--- src/rtl/adc_pair_sample_scheduler_pkg.sv ---
// Shared types and constants for the ADC pair sample scheduler.
// Sample widths vary per instance, so the width-dependent constants are helper functions.
package adc_pair_sample_scheduler_pkg;

    typedef enum logic [2:0] {
        IDLE   = 3'd0,
        WAIT   = 3'd1,
        SEND_A = 3'd2,
        SEND_B = 3'd3,
        DONE   = 3'd4
    } state_t;

    localparam logic CH_A = 1'b0;
    localparam logic CH_B = 1'b1;

    // Offset-binary midscale, 2^(n-1).
    function automatic logic [31:0] midscale(input int unsigned n);
        return 32'd1 << (n - 1);
    endfunction

    // Symmetric minimum {1,0..0,1}; raw code 0 maps here instead of to -2^(n-1).
    function automatic logic [31:0] sym_min(input int unsigned n);
        return midscale(n) | 32'd1;
    endfunction

endpackage

--- src/rtl/adc_pair_sample_scheduler_offset.sv ---
// Converts an offset-binary ADC code to two's complement.
// Raw code 0 is clamped so that the signed range stays symmetric.
module adc_offset_to_twos
    import adc_pair_sample_scheduler_pkg::*;
#(
    parameter int N = 14
) (
    input  logic [N-1:0] raw,
    output logic [N-1:0] conv
);

    localparam logic [N-1:0] MID = N'(midscale(N));
    localparam logic [N-1:0] SYM = N'(sym_min(N));

    always_comb begin
        conv = (raw == '0) ? SYM : raw - MID;
    end

endmodule

--- src/rtl/adc_pair_sample_scheduler.sv ---
// Captures decimated A/B ADC pairs and serialises them, A first, onto one valid/ready stream.
// Pairs are sent in bursts or continuously, and selected pairs are dropped and counted while the consumer stalls.
module adc_pair_sample_scheduler
    import adc_pair_sample_scheduler_pkg::*;
#(
    parameter int N     = 14,
    parameter int DEC_W = 8,
    parameter int LEN_W = 16,
    parameter int OVR_W = 8
) (
    input  logic             clk,
    input  logic             rst_n,
    input  logic             enable,
    input  logic [DEC_W-1:0] dec_ratio,
    input  logic [LEN_W-1:0] burst_len,
    input  logic [N-1:0]     adc_a,
    input  logic [N-1:0]     adc_b,
    input  logic             adc_valid,
    output logic [N-1:0]     out_data,
    output logic             out_chan,
    output logic             out_valid,
    input  logic             out_ready,
    output logic             busy,
    output logic             done,
    output logic [OVR_W-1:0] overrun_cnt
);

    // state  | meaning
    // IDLE   | stopped, waiting for enable
    // WAIT   | running, waiting for a selected sample
    // SEND_A | presenting held A sample
    // SEND_B | presenting held B sample
    // DONE   | burst finished, waiting for enable to drop

    state_t           state_q, state_d;
    logic [DEC_W-1:0] dec_ratio_q, dec_cnt_q, dec_inc, dec_next;
    logic [LEN_W-1:0] burst_len_q, pair_cnt_q, pair_inc;
    logic [N-1:0]     hold_a_q, hold_b_q, conv_a, conv_b;
    logic [OVR_W-1:0] ovr_q;

    logic sending, selected, start, capture, dec_adv, overrun, pair_xfer, last_pair;

    adc_offset_to_twos #(.N(N)) u_conv_a (.raw(adc_a), .conv(conv_a));
    adc_offset_to_twos #(.N(N)) u_conv_b (.raw(adc_b), .conv(conv_b));

    always_comb begin
        sending   = (state_q == SEND_A) || (state_q == SEND_B);
        selected  = adc_valid && (dec_cnt_q == '0);
        start     = (state_q == IDLE) && enable;
        capture   = (state_q == WAIT) && enable && selected;
        dec_adv   = adc_valid && (((state_q == WAIT) && enable) || sending);
        overrun   = sending && selected;
        pair_xfer = (state_q == SEND_B) && out_ready;
        dec_inc   = dec_cnt_q + 1'b1;
        dec_next  = (dec_inc >= dec_ratio_q) ? '0 : dec_inc;
        pair_inc  = pair_cnt_q + 1'b1;
        last_pair = (burst_len_q != '0) && (pair_inc == burst_len_q);
    end

    always_comb begin
        state_d   = state_q;
        done      = 1'b0;
        out_valid = sending;
        out_chan  = (state_q == SEND_B) ? CH_B : CH_A;
        out_data  = '0;
        busy      = (state_q == WAIT) || sending;
        case (state_q)
            IDLE: begin
                if (enable) state_d = WAIT;
            end
            WAIT: begin
                if (!enable)       state_d = IDLE;
                else if (selected) state_d = SEND_A;
            end
            SEND_A: begin
                out_data = hold_a_q;
                if (out_ready) state_d = SEND_B;
            end
            SEND_B: begin
                out_data = hold_b_q;
                if (out_ready) begin
                    if (last_pair) begin
                        done    = 1'b1;
                        state_d = DONE;
                    end else if (!enable) begin
                        state_d = IDLE;
                    end else begin
                        state_d = WAIT;
                    end
                end
            end
            DONE: begin
                if (!enable) state_d = IDLE;
            end
            default: state_d = IDLE;
        endcase
    end

    always_ff @(posedge clk or negedge rst_n) begin
        if (!rst_n) begin
            state_q     <= IDLE;
            dec_ratio_q <= '0;
            burst_len_q <= '0;
            dec_cnt_q   <= '0;
            pair_cnt_q  <= '0;
            hold_a_q    <= '0;
            hold_b_q    <= '0;
            ovr_q       <= '0;
        end else begin
            state_q <= state_d;
            if (start) begin
                dec_ratio_q <= (dec_ratio == '0) ? DEC_W'(1) : dec_ratio;
                burst_len_q <= burst_len;
                dec_cnt_q   <= '0;
                pair_cnt_q  <= '0;
                ovr_q       <= '0;
            end else begin
                if (dec_adv) dec_cnt_q <= dec_next;
                if (capture) begin
                    hold_a_q <= conv_a;
                    hold_b_q <= conv_b;
                end
                if (overrun && (ovr_q != '1)) ovr_q <= ovr_q + 1'b1;
                if (pair_xfer) pair_cnt_q <= pair_inc;
            end
        end
    end

    assign overrun_cnt = ovr_q;

endmodule

--- config.mk ---
export PLATFORM = asap7
export DESIGN_NAME = adc_pair_sample_scheduler
export DESIGN_NICKNAME = d
export VERILOG_FILES = /design/src/rtl/adc_pair_sample_scheduler_pkg.sv /design/src/rtl/adc_pair_sample_scheduler_offset.sv /design/src/rtl/adc_pair_sample_scheduler.sv
export SDC_FILE = /design/constraint.sdc
export NUM_CORES = 1
export LEC_CHECK = 0
export ABC_AREA = 1
export BUFFER_PORTS_ARGS = -buffer_cell BUFx4_ASAP7_75t_R
export CAP_MARGIN = 20
export CORE_MARGIN = 2.5
export CORE_UTILIZATION = 50
export CORNER = TC
export CTS_BUF_LIST = BUFx2_ASAP7_75t_R
export DETAILED_ROUTE_END_ITERATION = 6
export GPL_TIMING_DRIVEN = 0
export PLACE_DENSITY = 0.68
export SKIP_CTS_REPAIR_TIMING = 1
export SYNTH_ARGS = -nofsm -noshare
export SYNTH_HDL_FRONTEND = slang
export SYNTH_SLANG_ARGS = --single-unit
--- constraint.sdc ---
# times in ps, capacitances in fF
create_clock -name clk -period 420 [get_ports clk]
set_input_delay 84 -clock clk [delete_from_list [all_inputs] [get_ports clk]]
set_output_delay 84 -clock clk [all_outputs]
set_load 1 [all_outputs]
# Yosys cells after proc, flatten, opt, wreduce, memory -nomap -nowiden
# Index checks and enable logic that the tools add are counted.
[totals] elab_cells=73 register_bits=87
[op_classes] muxes=24 n_bitwise=1 n_lt_le_gt_ge=1 n_addsub=5 reduce_logical=23 n_eq_ne=11
[op_table] op="2-to-1 mux 8 bit" n=6
[op_table] op="2-to-1 mux 16 bit" n=2
[op_table] op="zero test 14 bit" n=2
[op_table] op="2-to-1 mux 14 bit" n=2
[op_table] op="one-hot mux 14 bit (2 select lines)" n=1
[op_table] op="subtractor 14 bit, second input constant" n=2
[op_table] op="2-to-1 mux 3 bit" n=7
[op_table] op="adder 16 x 1 -> 16 bit, second input constant" n=1
[op_table] op="adder 8 x 1 -> 8 bit, second input constant" n=2
[op_table] op="== test 16 bit" n=1
[op_table] op="zero test 8 bit" n=2
[op_table] op="nonzero test 16 bit" n=1
[op_table] op="one-hot mux 3 bit (5 select lines)" n=1
[op_table] op="logical AND 1 bit" n=9
[op_table] op=">= comparator 8 bit" n=1
[op_table] op="!= test 2 bit, second input constant" n=4
[op_table] op="!= test 8 bit, second input constant" n=1
[op_table] op="== test 3 x 2 -> 1 bit, second input constant" n=2
[op_table] op="nonzero test 2 bit" n=3
[op_table] op="2-to-1 mux 1 bit" n=5
[op_table] op="AND reduction 5 bit" n=1
[op_table] op="== test 3 x 1 -> 1 bit, second input constant" n=1
[op_table] op="== test 3 bit, second input constant" n=1
[op_table] op="zero test 3 bit" n=1
[op_table] op="other kinds (4)" n=6

# Depth between registers and ports, before layout
# Gate-level depths: netlist of the first run.
[logic_depth] depth_word=6 depth_mapped=14 mapped_depth_nobuf=13

# Cells and area by module
# From an unflattened synthesis of the first run, not the netlist that was laid out.
[unflattened] cells_unflattened=629 area_unflattened_um2=82.406
[by_module_without_submodules] mod="adc_pair_sample_scheduler" instances=1 area_each_um2=78.120 cells_each=581 seq_area_each_um2=32.980
[by_module_without_submodules] mod="adc_offset_to_twos" instances=2 area_each_um2=2.143 cells_each=24 seq_area_each_um2=0.000

# Worst setup path after synthesis of the first run
# OpenSTA, ideal clock, no wires.
[synth_path] path_kind="flip-flop to output port" from="register pair_cnt_q[4]" to="output done" slack_ps=32.8 t_arrival_ps=303.2 t_required_ps=336.0 path_stages_with_launch=11 cell_sequence="DFFASRHQNx1 -> NOR2x1 -> NAND2x1 -> NOR2x2 -> NAND2x1 -> INVx1 -> NOR2x1 -> XOR2x1 -> OA21x2 -> AND3x1 -> AND4x1"
[synth_between] elab_chain_cells=6
[synth_rtl] element="from (decl)" line="adc_pair_sample_scheduler.sv:37" source="logic [LEN_W-1:0] burst_len_q, pair_cnt_q, pair_inc;"
[synth_rtl] element="from (signal assigned)" line="adc_pair_sample_scheduler.sv:124" source="if (pair_xfer) pair_cnt_q <= pair_inc;"
[synth_rtl] element="adder 16 x 1 -> 16 bit" line="adc_pair_sample_scheduler.sv:56" source="pair_inc = pair_cnt_q + 1'b1;"
[synth_rtl] element="== test 16 bit" line="adc_pair_sample_scheduler.sv:57" source="last_pair = (burst_len_q != '0) && (pair_inc == burst_len_q);"
[synth_rtl] element="logical AND 1 bit" line="adc_pair_sample_scheduler.sv:57"
[synth_rtl] element="2-to-1 mux 1 bit" line="adc_pair_sample_scheduler.sv:82" source="if (last_pair) begin"
[synth_rtl] element="2-to-1 mux 1 bit" line="adc_pair_sample_scheduler.sv:81" source="if (out_ready) begin"
[synth_rtl] element="2-to-1 mux 1 bit" line="adc_pair_sample_scheduler.sv:67" source="case (state_q)"
[synth_rtl] element="to (decl)" line="adc_pair_sample_scheduler.sv:24" source="output logic done,"
# Every way passes these cells.

# Final worst setup path of the first run
# Ends and elaborated chain as after synthesis.

==> results.cfg, run 1 <==
[status]
status = finished, violations left
violations = setup timing

[sta]
relSlewSlack_pct = 2.84
fin_crit_ps = 496
setup_ws_ps = -75.7
hold_viol = 0
worst_pin_slew_ps = 311
rsz0062_at_grt = true
finalSetupViolations = 1
skew_ps = 7.77
min_period_over_period_pct = 118
drv_slew = 0
fmaxAchievable_mhz = 2020

[place]
globalplace.congestion = 0.579
place_area_um2 = 93.4
dp_hpwl_um = 1440
place_ws_ps = -15.8
port_buffers = 82

[die]
fp.coreArea_um2 = 152
die_h_um = 17.5
fp.dieW_um = 17.5
start_util_pct = 51.9
dieArea_um2 = 308
ios = 83
rows = 45

[clock_network]
clk_latency_ps = 71
cts_tree = built
htreeDepth = 3
path_clk_slew_ps = 47
clk_path_buf_depth = 2
clkSinkCount = 87
cts_root_buffer = BUFx2
cts_buffers = 9

[yosys]
async_flop_share_pct = 100
synth_area_per_cell_um2 = 0.133
synth_area_leaders = DFFASRHQNx1, NOR2x1, AO21x1
synth_ff_type = DFFASRHQNx1
synth.cell_area_um2 = 78.6
synth_top_cell_by_area = DFFASRHQNx1
synth_comb_area_leader = simple AND/OR/NAND/NOR gates
synthXorXnorAreaFrac_pct = 4.12
yosysTopAreaCellShare_pct = 42.0
ys_warn_count = 1
synth_compound_area_share_pct = 19.2
synthSimpleGateAreaFrac_pct = 26.6
syn-instance-count = 592
ys_seq_elements = 87
ys_types = 37
synth_adder_area_share_pct = 0
ys_seq_area_share_pct = 42.0

[global_route]
grt.total_usage_pct = 7.20
globalRouteOverflowTotal = 0
grt_max_degree = 88
grt_pass1_wl_um = 2820
grt_pass1_vias = 5594

[route]
ant_nets = 0
viasPerCell = 6.66
drc = 0
wl_um = 1850
dr.pass1.iters = 4
via_count = 5937
drtIter0Drc = 121
wl_per_cell_um = 2.07

[worst_setup_path]
max_stage_delay_ps = 91
critPathBufInv = 2
endpoint_kind = primary output
required_ps = 336
worstSetupPathType = reg2out
path_max_fanout = 5
crit_chain = NOR2x2, NAND2x2, NOR2x2, BUFx3, NAND2x2, NOR2x1, NOR2x2, OA21x2, AND3x1, AND4x1, BUFx4f
cp_slowest_cell = DFFASRHQNx1
start_kind = flop
crit_family = simple AND/OR/NAND/NOR gates
worstPathArrival_ps = 412
cpMostUsedCell = NOR2x2

[cells_and_area]
final_nets = 853
drive_gt1_share_pct = 26.2
diodes = 0
n_fill_cell = 861
final_design_area_no_fill_um2 = 97.3
syn2layout_area_growth_pct = 23.8

[power_and_ir_drop]
p_sw_w = 0.000459
power.internal_w = 0.000655
ir_drop_mv = 3.10
power_w = 0.00111
clockPowerShare_pct = 11.0
pwr-share-seq_pct = 37.9
p_comb_share_pct = 51.2
p_leak_nw = 70.2
swShare_pct = 41.2
power.density_nw_per_um2 = 11500

[hold_path]
hold_path_class = in2async

[job]
drv_cap = 0
registers in the layout, summed over array words and instances (netlist names):
register	count
burst_len_q	16
dec_cnt_q	8
dec_ratio_q	8
hold_a_q	14
hold_b_q	14
overrun_cnt	8
pair_cnt_q	16
state_q	3
placed cells by master (no fill, tap or decap), drive strengths merged, types with 18 or more instances in the layout:
cell type	count
AND3	31
NOR2	83
XOR2	18
INV	111
AO21	63
DFFASRHQN	87
OAI21	22
BUF	138
TIEHI	87
NAND2	48
worst paths after layout:
path	to	slack, ps	cells after the start	from
setup reg to reg	state_q[0]	35	14	pair_cnt_q[4]
setup / recovery	done	-76	11	pair_cnt_q[4]
min in group clk	burst_len_q[10]	31	2	burst_len[10]
hold reg to reg	dec_ratio_q[0]	61	1	dec_ratio_q[0]
hold / removal	overrun_cnt[4]	27	1	rst_n
max in group asynchronous	hold_a_q[10]	288	1	rst_n
power by group through the flow:
stage	clock, W	sequential, W	combinational [W]
6_report	0.000122	0.000422	0.000570
5_1_grt	0.000131	0.000429	0.000600
4_1_cts	0.000124	0.000423	0.000561
3_5_place_dp	0	0.000431	0.000558
3_3_place_gp	0	0.000430	0.000552
2_1_floorplan	0	0.000416	0.000444
final cells by class:
type | instances | area [µm²] | share of cell area [%]
Buffer | 22 | 1.76 | 1.81
Clock buffer | 9 | 0.656 | 0.674
Clock inverter | 7 | 0.583 | 0.599
Inverter | 104 | 4.67 | 4.79
Multi-Input combinational cell | 378 | 39.7 | 40.8
Sequential cell | 87 | 33.0 | 33.9
Tap cell | 90 | 2.62 | 2.70
Tie cell | 87 | 3.81 | 3.91
Timing Repair Buffer | 107 | 10.6 | 10.9
Yosys cell counts (2+ instances only):
cell         number
AND2x2           11
AND3x1           31
AND4x1           11
AND5x1            2
AO21x1           63
AO22x1           15
AO32x1           15
AOI21x1           9
AOI22x1           3
BUFx2            15
BUFx3             6
DFFASRHQNx1      87
INVx1            98
INVx2             6
NAND2x1          46
NAND2x2           2
NAND3x1           8
NOR2x1           79
NOR2x2            4
NOR3x1            5
OA211x2           4
OA21x2            5
OAI21x1          22
OAI22x1           3
OR2x2             4
OR3x1             7
OR4x1             2
OR5x1             3
XNOR2x2           2
XOR2x1            2
XOR2x2           16
metrics by stage:
stage | hold WS, ps | TNS [ps] | cells | utilization [%]
after floorplan | 56.4 | 0 | 678 | -
after global placement | 62.1 | -14.0 | 850 | 61.6
after detailed placement | 60.4 | -15.8 | 850 | 61.6
after CTS | 28.6 | -104 | 866 | 62.4
after global routing | 24.5 | -97.0 | 891 | 64.2
final | 27.5 | -75.7 | 891 | 64.2
kinds of logic (layout without fill, tap and decap cells):
family          Yosys count  count (layout)
xor+xnor                 20              20
simple gates            217             217
flops                    87              87
buf+inv                 126             249
compound gates          141             141
other cells               1              87
per-layer routing:
layer / routed length (µm) / track usage (%) / vias up
M6: 0 / 0 / 0
M2: 634 / 14.6 / 3279
M4: 204 / 3.10 / 60
M7: 0 / 0 / -
M5: 95 / 2.86 / 0
M3: 912 / 14.6 / 338
M1: - / - / 2260
Note: power is estimated with default switching activity, not from simulation.
==> run 2: changes to the inputs <==
REMOVE_ABC_BUFFERS = 1   (was not set)
==> run 2 against run 1 <==
  * Sequential power up 0.9%
  * Highest routed layer unchanged
  * Worst setup slack got worse by 0.64 ps
  * Critical path type unchanged
  * Wire length decreased by 5.5%
  * Clock skew fell by 0.50 ps
  * The run still ends with setup timing unresolved
  * Register-to-register slack worse by 5 ps
==> results.cfg, run 2 (same netlist as run 1, synthesis figures left out) <==
[status]
status = finished, violations left
violations = setup timing

[power_and_ir_drop]
p_leak_nw = 70.8
p_comb_share_pct = 50.2
power.density_nw_per_um2 = 11300
swShare_pct = 41.0
ir_drop_mv = 2.54
p_sw_w = 0.000450
pwr-share-seq_pct = 38.8
power_w = 0.00110
power.internal_w = 0.000649
clockPowerShare_pct = 11.0

[global_route]
grt_max_degree = 88
grt.total_usage_pct = 6.88
grt_pass1_wl_um = 2710
grt_pass1_vias = 5461
globalRouteOverflowTotal = 0

[worst_setup_path]
endpoint_kind = primary output
cpMostUsedCell = NOR2x2
critPathBufInv = 2
required_ps = 336
cp_slowest_cell = DFFASRHQNx1
crit_family = simple AND/OR/NAND/NOR gates
max_stage_delay_ps = 86
worstSetupPathType = reg2out
start_kind = flop
worstPathArrival_ps = 412
path_max_fanout = 6
crit_chain = NOR2x2, NAND3x2, NOR2x2, BUFx3, AOI21x1, NOR2x2, AOI22x1, AND3x1, AND4x1, BUFx4f

[sta]
relSlewSlack_pct = 17.9
hold_viol = 0
fin_hold_ws_ps = 27.3
final.setup.tns_ps = -76.3
skew_ps = 7.28
rsz0062_at_grt = true
fmaxAchievable_mhz = 2010
fin_crit_ps = 496
min_period_over_period_pct = 118
worst_pin_slew_ps = 263
setup_ws_ps = -76.3
finalSetupViolations = 1
drv_slew = 0

[job]
drv_cap = 0

[cells_and_area]
final_nets = 840
top_regs = burst_len_q x16, pair_cnt_q x16
diodes = 0
n_fill_cell = 863
final-seq-area_um2 = 33.0
multi_input_area_um2 = 39.7
final_cell_mix = INVx1, DFFASRHQNx1, TIEHIx1
syn2layout_area_growth_pct = 23.2
final_common_cell = INVx1
drive_gt1_share_pct = 24.7
fin_util_pct = 63.9

[route]
ant_nets = 0
via_count = 5772
viasPerCell = 6.57
drc = 0
wl_um = 1750
wl_per_cell_um = 1.99
drtIter0Drc = 140
dr.pass1.iters = 3

[clock_network]
clk_path_buf_depth = 2
htreeDepth = 3
cts_root_buffer = BUFx2
cts_tree = built
path_clk_slew_ps = 46
clk_latency_ps = 70
cts_buffers = 9
clkSinkCount = 87

[place]
port_buffers = 82
globalplace.congestion = 0.562
place_ws_ps = -77.7
dp_hpwl_um = 1330

[die]
fp.coreArea_um2 = 152
rows = 45
dieArea_um2 = 308
fp.dieW_um = 17.5
start_util_pct = 51.9
ios = 83
die_h_um = 17.5

[hold_path]
hold_path_class = in2async
[run 2: path summary, 6_finish.rpt]
path | from | end | slack, ps | cells after the start
hold / removal | rst_n | pair_cnt_q[9] | 27 | 1
min in group clk | adc_b[12] | hold_b_q[12] | 32 | 2
setup / recovery | pair_cnt_q[1] | done | -76 | 10
hold reg to reg | dec_ratio_q[0] | dec_ratio_q[0] | 60 | 1
setup reg to reg | state_q[2] | dec_cnt_q[1] | 29 | 9
max in group asynchronous | rst_n | burst_len_q[4] | 310 | 1
[run 2: layer usage]
metal	track usage [%]	wire (µm)
M7	0	0
M5	2.83	97
M4	3.08	178
M2	13.4	596
M6	0	0
M3	14.2	873
[run 2: per-stage QoR]
step / cells / instance area [µm²]
6_report: 878 / 96.9
5_1_grt: 878 / 96.9
3_3_place_gp: 828 / 91.6
4_1_cts: 848 / 93.6
2_1_floorplan: 656 / 80.6
3_5_place_dp: 832 / 92.4
[run 2: worst reg2reg max path, delay by kind of cell (launching register included)]
family | cells | stage delay (ps)
buffers and inverters | 3 | 76
AOI/OAI and AO/OA | 4 | 126
DFF | 1 | 86
and+or+nand+nor | 2 | 82
[run 2: power by group through the flow]
stage	logic [W]	clock network [W]	registers, W
floorplan	0.000421	0	0.000421
global placement	0.000526	0	0.000435
detailed placement	0.000535	0	0.000437
CTS	0.000537	0.000124	0.000429
global route	0.000583	0.000130	0.000434
finish	0.000552	0.000121	0.000426
[run 2: area by class of cell]
class	count	area share, %
Tap cell	90	2.71
Inverter	104	4.83
Tie cell	87	3.93
Clock buffer	9	0.677
Sequential cell	87	34.0
Multi-Input combinational cell	378	41.0
Clock inverter	7	0.602
Timing Repair Buffer	116	12.2
